**config.mk**
```make
export PLATFORM = asap7
export DESIGN_NAME = microwave_timer_ctrl
export DESIGN_NICKNAME = d
export VERILOG_FILES = /design/src/rtl/microwave_pkg.sv /design/src/rtl/bcd_mmss_dec.sv /design/src/rtl/microwave_timer_ctrl.sv
export SDC_FILE = /design/constraint.sdc
export NUM_CORES = 1
export LEC_CHECK = 0
export BUFFER_PORTS_ARGS = -buffer_cell BUFx4_ASAP7_75t_R
export CORE_UTILIZATION = 50
export CORNER = WC
export DETAILED_ROUTE_END_ITERATION = 8
export PLACE_DENSITY = 0.81
export SYNTH_ARGS = -nofsm -noshare
export SYNTH_HDL_FRONTEND = slang
export SYNTH_SLANG_ARGS = --single-unit
export TNS_END_PERCENT = 30
```
**constraint.sdc**
```tcl
# times in ps, capacitances in fF
create_clock -name clk_i -period 445 [get_ports clk_i]
set_input_delay 89 -clock clk_i [delete_from_list [all_inputs] [get_ports clk_i]]
set_output_delay 89 -clock clk_i [all_outputs]
set_load 3 [all_outputs]
```
**src/rtl/microwave_pkg.sv**
```systemverilog
// Shared types and constants for the microwave cook-time controller.
package microwave_pkg;

  typedef enum logic [2:0] {
    S_IDLE  = 3'd0,
    S_ENTRY = 3'd1,
    S_COOK  = 3'd2,
    S_PAUSE = 3'd3,
    S_DONE  = 3'd4
  } state_e;

  typedef logic [3:0]  bcd_t;
  typedef logic [15:0] mmss_t;

  localparam mmss_t      MMSS_ZERO   = 16'h0000;
  localparam logic [7:0] SEC_MAX_BCD = 8'h59;

  function automatic logic digit_ok(input bcd_t d);
    return d <= 4'd9;
  endfunction

endpackage

```
**src/rtl/bcd_mmss_dec.sv**
```systemverilog
// Combinational MM:SS BCD decrement; saturates at 00:00, flags 00:01.
module bcd_mmss_dec
  import microwave_pkg::*;
(
  input  mmss_t cur_i,
  output mmss_t nxt_o,
  output logic  is_one_o
);

  always_comb begin
    nxt_o    = cur_i;
    is_one_o = (cur_i == 16'h0001);
    if (cur_i != MMSS_ZERO) begin
      if (cur_i[3:0] != 4'd0) begin
        nxt_o[3:0] = cur_i[3:0] - 4'd1;
      end else begin
        nxt_o[3:0] = 4'd9;
        if (cur_i[7:4] != 4'd0) begin
          nxt_o[7:4] = cur_i[7:4] - 4'd1;
        end else begin
          // SS was 00: wrap to 59 and borrow a minute
          nxt_o[7:4] = 4'd5;
          if (cur_i[11:8] != 4'd0) begin
            nxt_o[11:8] = cur_i[11:8] - 4'd1;
          end else begin
            nxt_o[11:8]  = 4'd9;
            nxt_o[15:12] = cur_i[15:12] - 4'd1;
          end
        end
      end
    end
  end

endmodule

```
**src/rtl/microwave_timer_ctrl.sv**
```systemverilog
// Microwave cook-time FSM: keypad entry, 1 Hz countdown, magnetron and display select.
// Optional completion beep counter enabled by defining MICROWAVE_BEEP_EN.
module microwave_timer_ctrl
  import microwave_pkg::*;
#(
  parameter int QUICK_SECS = 30,
  parameter int BEEP_SECS  = 3
) (
  input  logic        clk_i,
  input  logic        rst_i,
  input  logic        tick_1hz_i,
  input  logic        key_valid_i,
  input  logic [3:0]  key_digit_i,
  input  logic        start_i,
  input  logic        stop_clear_i,
  input  logic        door_open_i,
  output logic        mag_on_o,
  output logic        disp_sel_o,
  output logic [15:0] entry_bcd_o,
  output logic [15:0] count_bcd_o,
  output logic        done_o,
  output logic        beep_o
);

  localparam mmss_t QUICK_MMSS = {8'h00, 4'(QUICK_SECS / 10), 4'(QUICK_SECS % 10)};

  state_e state_q, state_d;
  mmss_t  entry_q, entry_d;
  mmss_t  count_q, count_d;
  mmss_t  dec_nxt, load_val, entry_shift;
  logic   dec_is_one, key_ok, start_ok;

  bcd_mmss_dec u_dec (
    .cur_i    (count_q),
    .nxt_o    (dec_nxt),
    .is_one_o (dec_is_one)
  );

  always_comb begin
    key_ok      = key_valid_i && digit_ok(key_digit_i);
    start_ok    = start_i && !door_open_i;
    entry_shift = {entry_q[11:0], key_digit_i};
    load_val    = entry_q;
    if (entry_q == MMSS_ZERO)        load_val = QUICK_MMSS;
    else if (entry_q[7:4] > 4'd5)    load_val[7:0] = SEC_MAX_BCD;
  end

  always_comb begin
    state_d = state_q;
    entry_d = entry_q;
    count_d = count_q;
    unique case (state_q)
      S_IDLE, S_ENTRY, S_DONE: begin
        if (stop_clear_i) begin
          if (state_q == S_ENTRY) entry_d = MMSS_ZERO;
          if (state_q != S_IDLE)  state_d = S_IDLE;
        end else if (start_ok) begin
          count_d = load_val;
          state_d = S_COOK;
        end else if (key_ok) begin
          entry_d = entry_shift;
          if (state_q == S_DONE) count_d = MMSS_ZERO;
          state_d = S_ENTRY;
        end
      end
      S_COOK: begin
        if (stop_clear_i || door_open_i) begin
          state_d = S_PAUSE;
        end else if (tick_1hz_i) begin
          count_d = dec_nxt;
          if (dec_is_one) state_d = S_DONE;
        end
      end
      S_PAUSE: begin
        if (stop_clear_i) begin
          entry_d = MMSS_ZERO;
          count_d = MMSS_ZERO;
          state_d = S_IDLE;
        end else if (start_ok) begin
          state_d = S_COOK;
        end
      end
      default: state_d = S_IDLE;
    endcase
  end

  always_ff @(posedge clk_i) begin
    if (rst_i) begin
      state_q <= S_IDLE;
      entry_q <= MMSS_ZERO;
      count_q <= MMSS_ZERO;
    end else begin
      state_q <= state_d;
      entry_q <= entry_d;
      count_q <= count_d;
    end
  end

`ifdef MICROWAVE_BEEP_EN
  localparam int BW = $clog2(BEEP_SECS + 1);
  logic          beep_q, beep_d;
  logic [BW-1:0] bcnt_q, bcnt_d;

  always_comb begin
    beep_d = beep_q;
    bcnt_d = bcnt_q;
    if (state_d != S_DONE) begin
      beep_d = 1'b0;
      bcnt_d = '0;
    end else if (state_q != S_DONE) begin
      beep_d = 1'b1;
      bcnt_d = BW'(BEEP_SECS);
    end else if (tick_1hz_i && beep_q) begin
      bcnt_d = bcnt_q - 1'b1;
      if (bcnt_q == BW'(1)) beep_d = 1'b0;
    end
  end

  always_ff @(posedge clk_i) begin
    if (rst_i) begin
      beep_q <= 1'b0;
      bcnt_q <= '0;
    end else begin
      beep_q <= beep_d;
      bcnt_q <= bcnt_d;
    end
  end

  assign beep_o = beep_q;
`else
  assign beep_o = 1'b0;
`endif

  assign mag_on_o    = (state_q == S_COOK) && !door_open_i;
  assign disp_sel_o  = (state_q == S_COOK) || (state_q == S_PAUSE) || (state_q == S_DONE);
  assign done_o      = (state_q == S_DONE);
  assign entry_bcd_o = entry_q;
  assign count_bcd_o = count_q;

endmodule

```
Yosys cells after proc, flatten, opt, wreduce, memory -nomap -nowiden
Cells that the tools add are included.
W data, S select, Z words.
{"block": "word_totals", "wordCells": 91, "regBits": 35}
{"block": "classes", "magnitude_cmp": 2, "add_sub_neg": 4, "n_reduce_logical": 23, "mux": 33, "eq_ne": 23}
{"operator": "$mux W16", "n": 12}
{"operator": "$pmux W16 S3", "n": 1}
{"operator": "$mux W8", "n": 4}
{"operator": "$pmux W16 S2", "n": 1}
{"operator": "$mux W3", "n": 9}
{"operator": "$ne A3 B3 Y1 const B", "n": 9}
{"operator": "$eq A16 B1 Y1 const B", "n": 1}
{"operator": "$logic_not A16 Y1", "n": 1}
{"operator": "$mux W4", "n": 4}
{"operator": "$reduce_bool A16 Y1", "n": 1}
{"operator": "$sub A4 B1 Y4 const B", "n": 4}
{"operator": "$ne A2 B2 Y1 const B", "n": 7}
{"operator": "$mux W12", "n": 1}
{"operator": "$reduce_bool A4 Y1", "n": 3}
{"operator": "$reduce_and A11 Y1", "n": 1}
{"operator": "$reduce_and A10 Y1", "n": 1}
{"operator": "$reduce_and A5 Y1", "n": 2}
{"operator": "$pmux W3 S3", "n": 1}
{"operator": "$reduce_and A9 Y1", "n": 1}
{"operator": "$reduce_and A8 Y1", "n": 1}
{"operator": "$eq A3 B2 Y1 const B", "n": 2}
{"operator": "$reduce_bool A3 Y1", "n": 2}
{"operator": "$gt A4 B3 Y1 const B", "n": 1}
{"operator": "$le A4 B4 Y1 const B", "n": 1}
{"operator": "other kinds (10)", "n": 14}

Logic depth before layout (Yosys ltp)
Gate-level depths: netlist of run 1.
{"block": "logic_depth", "word_depth": 8, "depth_mapped": 8, "mapped_depth_nobuf": 5}

Hierarchy
Synthesis of run 1 repeated with hierarchy kept, for this count alone.
{"block": "hier_totals", "cells_unflattened": 309, "hier_area_um2": 36.683}
{"module": "microwave_timer_ctrl", "cells_each": 255, "seq_area_each_um2": 10.206, "instances": 1, "area_per_inst_um2": 31.216}
{"module": "bcd_mmss_dec", "cells_each": 54, "seq_area_each_um2": 0.000, "instances": 1, "area_per_inst_um2": 5.468}

Worst setup path after synthesis of run 1
OpenSTA, ideal clock, no wires.
{"block": "synth_path", "kind": "reg-to-reg", "startpoint": "register state_q[1]", "endpoint": "register count_q[2], in the netlist count_bcd_o[2]", "synth_period_minus_slack_ps": 409.7, "slack_ps": 35.3, "path_buffers": 2, "stages_incl_launch_ff": 8, "setup_ps": 27.3, "t_arrival_ps": 382.4, "cell_sequence": "DFFHQNx1 > INVx1 > AND3x1 > BUFx3 > AND3x1 > OA21x2 > AO32x1 > BUFx3"}
{"block": "synth_via", "elab_chain_len": 4}
{"item": "start: declaration", "line": "microwave_timer_ctrl.sv:27", "source": "state_e state_q, state_d;"}
{"item": "start signal: assignment", "line": "microwave_timer_ctrl.sv:93", "source": "state_q <= state_d;"}
{"item": "$eq A3 B3 Y1, or another cell as far along", "line": "microwave_timer_ctrl.sv:52, microwave_timer_ctrl.sv:62"}
{"item": "$reduce_or A3 Y1", "line": "microwave_timer_ctrl.sv:52", "source": "unique case (state_q)"}
{"item": "$ne A3 B3 Y1 (no source line), or another cell as far along"}
{"item": "$reduce_and A8 Y1 (no source line)"}
{"item": "end signal: assignment", "line": "microwave_timer_ctrl.sv:95", "source": "count_q <= count_d;"}
{"item": "end: declaration", "line": "microwave_timer_ctrl.sv:29", "source": "mmss_t count_q, count_d;"}
Parallel ways exist; a longest one is shown, timed or not.
A chain may end at the register's enable or synchronous reset.

Final worst setup path of run 1
{"block": "layout_path", "startpoint": "register state_q[2]", "endpoint": "output mag_on_o"}
{"block": "layout_via", "elab_chain_len": 2}
{"item": "$eq A3 B2 Y1", "line": "microwave_timer_ctrl.sv:134", "source": "assign mag_on_o = (state_q == S_COOK) && !door_open_i;"}
{"item": "$logic_and A1 B1 Y1", "line": "microwave_timer_ctrl.sv:134"}
{"item": "end: declaration", "line": "microwave_timer_ctrl.sv:17", "source": "output logic mag_on_o,"}
Every way passes these cells.

==> metrics, run 1 <==
via count=~3300; routed wl M4=~110 um; routability congestion estimate=between 0.5 and 0.6; Int Power=between 0.0001 and 0.00015 W; Post-DP HPWL=between 600 and 700 um; CTS Root Cell=BUFx2; Die Area=roughly 110 um2; drt drc=0; status=finished clean; share of layout cells above drive strength 1=0.349; CTS Hold Buffers Added=0; Critical Path RT=about 360 ps; worst reg2reg setup slack=~11 ps; drt via density=~7.7; Slew Limit Headroom=0.462; syn nets=around 330; WP data arrival=around 350 ps; GRT Total Usage=0.0924; CP top delay family=flip-flops; P&R area growth vs syn=18.0%; DIE WIDTH=10.7 um; PortBufs=45; Setup crit end kind=output port; Post-synth top flop=DFFHQNx1; CTS clk-pin slew, worst paths=between 60 and 70 ps; unrepaired setup endpoints after global routing=true; final slew viol count=0; post-route core utilization=0.618; row cnt=31; Reg power frac=0.376; flops & latches, synth=35; CTS tree=built; register area share after synthesis=0.269; CP startpoint kind=flop; ys async rst share=0; cells along the critical path=AND3x4 -> AND2x2 -> BUFx4; Die Y=~11 um; Fin. Hold Viols=0; Initial Util=0.524; synthesized cell area=37.9 um2; first-pass GRT wire length=1360 um; switching share of power=0.364; fmax=about 2.3 GHz; Fillers=between 300 and 400; IO Count=47; post-synth top area share=0.269; Clock Tree Buf Depth=2; leading cell types in the layout, fill and taps excluded=BUFx4 (44), INVx1 (42), DFFHQNx1 (34), AO21x1 (31), BUFx2 (24); routed length per instance=approximately 2 um; min cycle time layout=between 400 and 500 ps; Synth Instances=around 320; post-synthesis cell type count=37; number of nets in the layout=between 300 and 400; sw power=just over 0.00008 W; endpoints failing setup=0; vias in the first global route=around 2900; Max Cap Viol=0; M3 Routed Length=between 400 and 500 um; commonest non-fill, non-tap cell in the layout=BUFx4; Inserted Clock Buffers=5; global route total overflow=0; wl on M2=just over 300 um; Clock Sinks=35; Slew @ Worst Pin=around 170 ps; WHS=roughly 41 ps; initial drt markers=between 90 and 100; Core Region=72.3 um2; Clk Latency, worst-skew pair=82 ps; fin crit share=0.985; worst hold path class=primary input to flop; combinational share of power=0.418; diode count=0; Crit Path Max Fanout=7; H-tree depth=2; Area contributors post-synth=DFFHQNx1 (27%), AO21x1 (7.4%), OR4x1 (5.9%); Syn. warnings=1; Final Skew=~11 ps; Avg Cell Area, Syn=approximately 0.12 um2; final wirelength=between 800 and 900 um; Lkg Pwr=around 640 nW; drt pass-1 iters=4; largest net degree at the start of global routing=20; setup TNS=0 ps; CP max stage delay=roughly 130 ps; Critical-path top delay cell=DFFHQNx2; Overall Power=roughly 0.00022 W; PD cells=4960 nW/um2; Max IR drop VDD=~1400 uV; largest area contributor in the netlist=DFFHQNx1; crit path buf inv count=1; Clk network pwr share=0.206; CP Class=flop to output port; post-route antenna net violation count=0
[worst register-to-register path: stages, from the launching register on]
cell and delay [ps]:
DFFHQNx2 132, INVx3 27, BUFx3 33, OA211x2 49, BUFx2 58, AO32x1 51
AND2x2 30, AO32x1 35
[registers in the layout, indices dropped and copies added (netlist names)]
name,flops
state_q,3
count_bcd_o,16
entry_bcd_o,16
[synth_stat cells (9+ instances only)]
cell type	instances
BUFx3	10
AO21x1	32
BUFx2	13
AND3x1	9
NAND2x1	11
AOI21x1	19
AOI211x1	9
DFFHQNx1	35
AND4x1	16
OR4x1	22
NOR2x1	11
OA21x2	12
INVx1	43
AND2x2	14
AO32x1	9
[logic make-up after synthesis]
family | count (synthesis) | synth area share
xor+xnor | 4 | 0.0169
flops | 35 | 0.269
compound gates | 106 | 0.328
other cells | 1 | 0.00115
buf+inv | 72 | 0.118
simple gates | 100 | 0.267
[power by group through the flow]
stage / clock, W / sequential [W] / combinational [W]
after floorplan: 0 / 0.0000864 / 0.0000728
after global placement: 0 / 0.0000870 / 0.0000866
after detailed placement: 0 / 0.0000871 / 0.0000873
after CTS: 0.0000454 / 0.0000833 / 0.0000892
after global routing: 0.0000476 / 0.0000837 / 0.0000962
final: 0.0000456 / 0.0000834 / 0.0000926
[final timing paths]
kind	from	endpoint	cells after the start
worst min register to register	count_bcd_o[7]$_SDFFE_PP0P_	count_bcd_o[7]$_SDFFE_PP0P_	1
worst min-delay path	rst_i	entry_bcd_o[5]$_SDFFE_PP0P_	2
worst max-delay path	state_q[2]$_SDFFE_PP0P_	mag_on_o	3
worst max register to register	state_q[2]$_SDFFE_PP0P_	count_bcd_o[6]$_SDFFE_PP0P_	7
[stage by stage]
| step | worst slack (ps) | instance area [um2] | std cells |
|---|---|---|---|
| after floorplan | 35.3 | 37.9 | 318 |
| after global placement | 29.4 | 42.9 | 412 |
| after detailed placement | 26.2 | 42.9 | 412 |
| after CTS | -4.12 | 44.0 | 424 |
| after global routing | -3.91 | 44.7 | 429 |
| final | 6.59 | 44.7 | 429 |
[per-layer routing]
metal	part of all wire	vias up	GRT usage
M1	-	1248	-
M6	0	0	0
M5	0.029	0	0.0218
M4	0.13	28	0.0307
M3	0.50	274	0.186
M2	0.35	1754	0.209
M7	0	-	0
[layout make-up]
cell class | count | area, um2 | share of cell area
repair buffers | 69 | 6.55 | 0.146
flip-flops and latches | 35 | 10.2 | 0.229
multi-input cells | 210 | 23.4 | 0.523
tie cells | 1 | 0.0437 | 0.000979
inverters | 44 | 1.97 | 0.0440
well taps | 62 | 1.81 | 0.0405
clock inverters | 2 | 0.175 | 0.00392
clock buffers | 6 | 0.569 | 0.0127
[what timing repair did]
action,CTS,global route
pin swaps,0,3
endpoints found under the hold margin,0,0
setup endpoints to repair,2,2
resized for setup,2,9
setup buffers,4,5
(Power assumes the default switching activity.)
==> run 2, diff against run 1 <==
BUFFER_PORTS_ARGS = unset   (was -buffer_cell BUFx4_ASAP7_75t_R)
CELL_PAD_IN_SITES_DETAIL_PLACEMENT = 1   (was unset)
CELL_PAD_IN_SITES_GLOBAL_PLACEMENT = 1   (was unset)
CORE_UTILIZATION = 49   (was 50)
DONT_BUFFER_PORTS = 1   (was unset)
PLACE_DENSITY = 0.9   (was 0.81)
SYNTH_HIERARCHICAL = 1   (was unset)
SYNTH_MINIMUM_KEEP_SIZE = 0   (was unset)
==> metrics, run 2 <==
P&R area growth vs syn=7.99%; global route total overflow=0 (unchanged); Syn. warnings=33 (+32); final wirelength=828 um (-5.0%); share of layout cells above drive strength 1=0.438 (+0.0889); Fin. Hold Viols=0 (unchanged); Worst R2R Start=count_bcd_o[10]$_SDFFE_PP0P_; row cnt=31 (unchanged); WHS=18.3 ps (-23.0 ps); Inserted Clock Buffers=5 (unchanged); PortBufs=0 (-100%); worst reg2reg endpoint=count_bcd_o[6]$_SDFFE_PP0P_; commonest non-fill, non-tap cell in the layout=BUFx2; Post-synth top flop=DFFHQNx1; Fillers=534 (+36%); number of nets in the layout=339 (-10%); most frequent cell after synthesis=INVx1; PD cells=6460 nW/um2 (+30%); Avg Cell Area, Syn=0.119 um2 (-0.34%); Slew @ Worst Pin=165 ps (-7.67 ps); Lkg Pwr=545 nW (-15%); status=finished with violations; diode count=0 (unchanged); DIE WIDTH=10.7 um (-0.48%); post-route antenna net violation count=0 (unchanged); Die Area=113 um2 (-0.95%); routed length per instance=2.12 um (+4.2%); flops & latches, synth=35 (unchanged); WP data arrival=544 ps (+194 ps); fmax=2.12 GHz (-7.0%); Hold Path Origin=rst_i; CP Class=flop to flop; ys async rst share=0 (unchanged); setup TNS=-169 ps (-169 ps); unrepaired setup endpoints after global routing=true; final slew viol count=0 (unchanged); H-tree depth=2 (unchanged); Worst Hold Path EP=entry_bcd_o[7]$_SDFFE_PP0P_; Area contributors post-synth=DFFHQNx1 (28%), OR4x1 (6.4%), AO222x2 (6.2%); failing checks=negative setup slack; routed wl M4=80 um (-29%); routability congestion estimate=0.563 (-1.2%); leading cell types in the layout, fill and taps excluded=BUFx2 (43), INVx1 (41), DFFHQNx1 (35), OR4x1 (23), OAI21x1 (19); Critical Path RT=517 ps (+161 ps); Initial Util=0.510 (-0.0133); Final Skew=9.62 ps (-0.969 ps); first-pass GRT wire length=1340 um (-1.7%); via count=2906 (-12%); Slew Limit Headroom=0.486 (+0.0240); CTS Root Cell=BUFx2; Clk Latency, worst-skew pair=79 ps (-3 ps); register area share after synthesis=0.278 (+0.00878); Post-DP HPWL=626 um (-3.7%); Max IR drop VDD=1730 uV (+21%); hold depth=2 (unchanged); Final WS setup=-26.6 ps (-33.2 ps); Synth top cells by count=INVx1 (49), DFFHQNx1 (35), OR4x1 (23), BUFx2 (22), OAI21x1 (19); drt drc=0 (unchanged); Crit Path Max Fanout=4 (-3); Die Y=10.7 um (-0.48%); syn nets=320 (-2.7%); vias in the first global route=2774 (-4.7%); IO Count=47 (unchanged); synthesized cell area=36.7 um2 (-3.2%); M3 Routed Length=419 um (-3.0%); largest area contributor in the netlist=DFFHQNx1; post-synth top area share=0.278 (+0.00878); GRT Total Usage=0.0911 (-0.00133); CP startpoint kind=flop; Clock Sinks=35 (unchanged); fin crit share=1.06 (+0.0747); Core Region=71.9 um2 (-0.63%); worst reg2reg setup slack=-27 ps (-37 ps); reg2reg path depth=7 (unchanged); initial drt markers=36 (-63%); CTS clk-pin slew, worst paths=53 ps (-7 ps); Setup crit end kind=flop; Clock Tree Buf Depth=2 (unchanged); endpoints failing setup=11 (+11); min cycle time layout=472 ps (+33.2 ps); CTS tree=built; largest net degree at the start of global routing=20 (unchanged); worst hold path class=primary input to flop; drt pass-1 iters=2 (-2); wl on M2=300 um (-0.66%); Max Cap Viol=0 (unchanged); drt via density=7.43 (-3.5%); post-synthesis cell type count=38 (+2.7%); Synth Instances=309 (-2.8%)
run 2: kinds of logic (layout without fill, tap and decap cells):
logic type | after synthesis | count (layout) | share of synthesized area
AO/OA/AOI/OAI | 77 | 77 | 0.262
other | 1 | 1 | 0.00119
XOR/XNOR | 5 | 5 | 0.0227
flip-flops | 35 | 35 | 0.278
AND/OR/NAND/NOR | 105 | 105 | 0.279
buffers and inverters | 86 | 106 | 0.156
run 2: worst max-delay path by stage:
stage / startpoint / end / cells past startpoint
final: count_bcd_o[10]$_SDFFE_PP0P_ / count_bcd_o[6]$_SDFFE_PP0P_ / 7
after global routing: count_bcd_o[6]$_SDFFE_PP0P_ / count_bcd_o[10]$_SDFFE_PP0P_ / 8
after CTS: count_bcd_o[4]$_SDFFE_PP0P_ / count_bcd_o[6]$_SDFFE_PP0P_ / 7
after detailed placement: count_bcd_o[3]$_SDFFE_PP0P_ / count_bcd_o[6]$_SDFFE_PP0P_ / 7
after global placement: count_bcd_o[2]$_SDFFE_PP0P_ / count_bcd_o[6]$_SDFFE_PP0P_ / 7
after floorplan: count_bcd_o[2]$_SDFFE_PP0P_ / count_bcd_o[14]$_SDFFE_PP0P_ / 9
run 2: what timing repair did:
| action | CTS | global route |
|---|---|---|
| gates cloned | 0 | 0 |
| pin swaps | 7 | 3 |
| resized for setup | 4 | 4 |
| endpoints found under the setup margin | 18 | 17 |
| endpoints found under the hold margin | 2 | 0 |
| hold buffers | 1 | 0 |
| setup buffers | 9 | 0 |
run 2: critical path, stage by stage (launching register included):
cell and delay [ps]:
DFFHQNx1 85, INVx1 20, OR4x2 81, OR4x2 78
NAND2x1 25, XNOR2x2 55, AO222x2 64, OA211x2 55
run 2: final cells by class:
cell class,count,area (um2),area share
Clock buffer,8,0.714,0.0180
Inverter,51,2.38,0.0600
Multi-Input combinational cell,187,20.8,0.526
Sequential cell,35,10.2,0.258
Tap cell,62,1.81,0.0456
Tie cell,1,0.0437,0.00110
Timing Repair Buffer,47,3.62,0.0913
run 2: where the power goes:
group / leakage [nW] / switching, W / total, W / internal (W)
Combinational: 444 / 0.0000652 / 0.000127 / 0.0000617
Clock: 10.8 / 0.0000237 / 0.0000434 / 0.0000197
Sequential: 90.5 / 0.00000303 / 0.0000852 / 0.0000821
run 2: metal layers:
| metal | share of wire | up-vias | global-route usage |
|---|---|---|---|
| M1 | - | 1118 | - |
| M2 | 0.36 | 1589 | 0.194 |
| M3 | 0.51 | 169 | 0.195 |
| M4 | 0.097 | 30 | 0.0303 |
| M5 | 0.034 | 0 | 0.0195 |
| M6 | 0 | 0 | 0 |
| M7 | 0 | - | 0 |
run 2: per-stage QoR:
stage	instances	cell area, um2	total power, W	utilization	worst slack, ps
3_5_place_dp	373	37.9	0.000209	0.527	-23.0
3_3_place_gp	373	37.9	0.000206	0.527	-18.2
4_1_cts	391	39.5	0.000254	0.550	-24.1
5_1_grt	391	39.6	0.000263	0.551	-31.9
6_report	391	39.6	0.000256	0.551	-26.6
2_1_floorplan	309	36.8	0.000198	-	-67.5
==> run 3, diff against run 2 <==
TNS_END_PERCENT = 10   (was 30)
==> metrics, run 3 (synthesized netlist as in run 2, its figures left out) <==
IO Count=47 (unchanged); via count=2833 (-2.5%); sw power=0.0000943 W (+2.5%); Inserted Clock Buffers=5 (unchanged); unrepaired setup endpoints after global routing=true; Post-DP HPWL=614 um (-1.9%); Core Region=71.9 um2 (unchanged); final wirelength=812 um (-1.9%); Critical Path End=count_bcd_o[6]$_SDFFE_PP0P_; CP Class=flop to flop; post-route core utilization=0.549 (-0.00203); CTS Root Cell=BUFx2; endpoints failing setup=8 (-3); Initial Util=0.510 (unchanged); Worst R2R Start=count_bcd_o[11]$_SDFFE_PP0P_; Die Y=10.7 um (unchanged); setup TNS=-71.8 ps (+97.5 ps); routed length per instance=2.13 um (+0.64%); status=finished with violations; Fin. Hold Viols=2 (+2); routed wl M4=77 um (-3.8%); Setup crit end kind=flop; number of nets in the layout=329 (-2.9%); combinational share of power=0.471 (-0.027); Clock Sinks=35 (unchanged); CTS tree=built; fin crit share=1.05 (-0.0147); GRT Total Usage=0.0908 (-0.000220); initial drt markers=65 (+81%); Max IR drop VDD=2320 uV (+34%); row cnt=31 (unchanged); Slew @ Worst Pin=170 ps (+5.04 ps); drt drc=0 (unchanged); fmax=2.15 GHz (+1.4%); wl on M2=303 um (+1.0%); PortBufs=0 (unchanged); Max Cap Viol=0 (unchanged); Lkg Pwr=546 nW (+0.13%); routability congestion estimate=0.554 (-1.6%); leading cell types in the layout, fill and taps excluded=INVx1 (41), DFFHQNx1 (35), BUFx2 (28), OR4x1 (23), OAI21x1 (19); switching share of power=0.354 (-0.00500); diode count=0 (unchanged); Int Power=0.000171 W (+4.8%); Slew Limit Headroom=0.470 (-0.0157); first-pass GRT wire length=1330 um (-0.37%); Max Used Layer=M5; CP startpoint kind=flop; post-route antenna net violation count=0 (unchanged); reg2reg path depth=7 (unchanged); final slew viol count=0 (unchanged); global route total overflow=0 (unchanged); WP data arrival=543 ps (about the same); worst reg2reg endpoint=count_bcd_o[6]$_SDFFE_PP0P_; M3 Routed Length=400 um (-4.5%); Clk network pwr share=0.209 (+0.039); Crit Path Max Fanout=3 (-1); CTS clk-pin slew, worst paths=59 ps (+6 ps); P&R area growth vs syn=7.59%; Clk Latency, worst-skew pair=82 ps (+3 ps); drt pass-1 iters=4 (+2); CP Launch Point=count_bcd_o[11]$_SDFFE_PP0P_; failing checks=negative hold slack, negative setup slack; Clock Tree Buf Depth=2 (unchanged); drt via density=7.44 (about the same); final instance area=39.5 um2 (-0.37%); worst reg2reg setup slack=-20 ps (+7 ps); PD cells=6740 nW/um2 (+4.4%); Reg power frac=0.320 (-0.013); share of layout cells above drive strength 1=0.420 (-0.0176); min cycle time layout=465 ps (-6.55 ps); Die Area=113 um2 (unchanged); commonest non-fill, non-tap cell in the layout=INVx1; WHS=-13.0 ps (-31.3 ps); largest net degree at the start of global routing=21 (+5.0%); H-tree depth=2 (unchanged); Critical Path RT=523 ps (+5 ps); worst hold path class=primary input to flop; Final WS setup=-20.1 ps (+6.55 ps); vias in the first global route=2795 (+0.76%); Final Skew=9.70 ps (+0.0816 ps); Placed Area=37.9 um2 (unchanged); DIE WIDTH=10.7 um (unchanged)
## run 3: cell types whose count changed in the layout (fill, tap and decap cells not counted), sizes merged
cell / change
BUF: -12
INV: +2
## run 3: final cells by class
cell class	instances	area (um2)
Clock buffer	6	0.802
Clock inverter	2	0.146
Fill cell	536	32.4
Inverter	51	2.38
Multi-Input combinational cell	187	21.0
Sequential cell	35	10.2
Tap cell	62	1.81
Tie cell	1	0.0437
Timing Repair Buffer	37	3.13
## run 3: per-layer routing
metal	GRT usage	up-vias
M7	0	-
M2	0.195	1538
M6	0	0
M4	0.0335	34
M1	-	1097
M5	0.0206	0
M3	0.190	164
## run 3: how the worst min path moves through the flow
stage                                            start                      endpoint  slack, ps  cells past startpoint
final                                            rst_i       state_q[1]$_SDFFE_PP0P_        -13                      1
after global placement                           rst_i       state_q[1]$_SDFFE_PP0P_         84                      1
after global routing                             rst_i       state_q[0]$_SDFFE_PP0P_        -17                      1
after CTS                                        rst_i       state_q[0]$_SDFFE_PP0P_        -13                      1
after detailed placement                         rst_i       state_q[0]$_SDFFE_PP0P_         84                      1
after floorplan           entry_bcd_o[10]$_SDFFE_PP0P_  entry_bcd_o[14]$_SDFFE_PP0P_        101                      2
## run 3: per-stage QoR
step / total power [W] / instances / worst slack, ps / hold WS [ps]
after floorplan: 0.000198 / 309 / -67.6 / 101
after CTS: 0.000265 / 381 / -16.9 / -13.3
after detailed placement: 0.000209 / 371 / -14.5 / 83.9
final: 0.000266 / 381 / -20.1 / -13.0
after global routing: 0.000274 / 381 / -27.2 / -17.3
after global placement: 0.000207 / 371 / -8.27 / 83.9
## run 3: power groups by stage
stage	Combinational (W)	Clock [W]	Sequential, W
floorplan	0.000109	0	0.0000883
global placement	0.000119	0	0.0000887
detailed placement	0.000120	0	0.0000889
CTS	0.000124	0.0000556	0.0000852
global route	0.000131	0.0000581	0.0000855
finish	0.000125	0.0000557	0.0000852
## run 3: what timing repair did
| item | in CTS | in global routing |
|---|---|---|
| endpoints found under the setup margin | 18 | 12 |
| gates resized for setup | 9 | 4 |
| pin swaps | 6 | 4 |
| setup buffers | 2 | 0 |
| hold endpoints to repair | 2 | 2 |
## run 3: worst max-delay path, stage by stage (launching register included)
cell      delay [ps]
DFFHQNx1          86
INVx1             19
OR4x2             78
OR4x2             81
NAND2x1           24
XNOR2x2           55
AO222x2           62
OA211x2           54
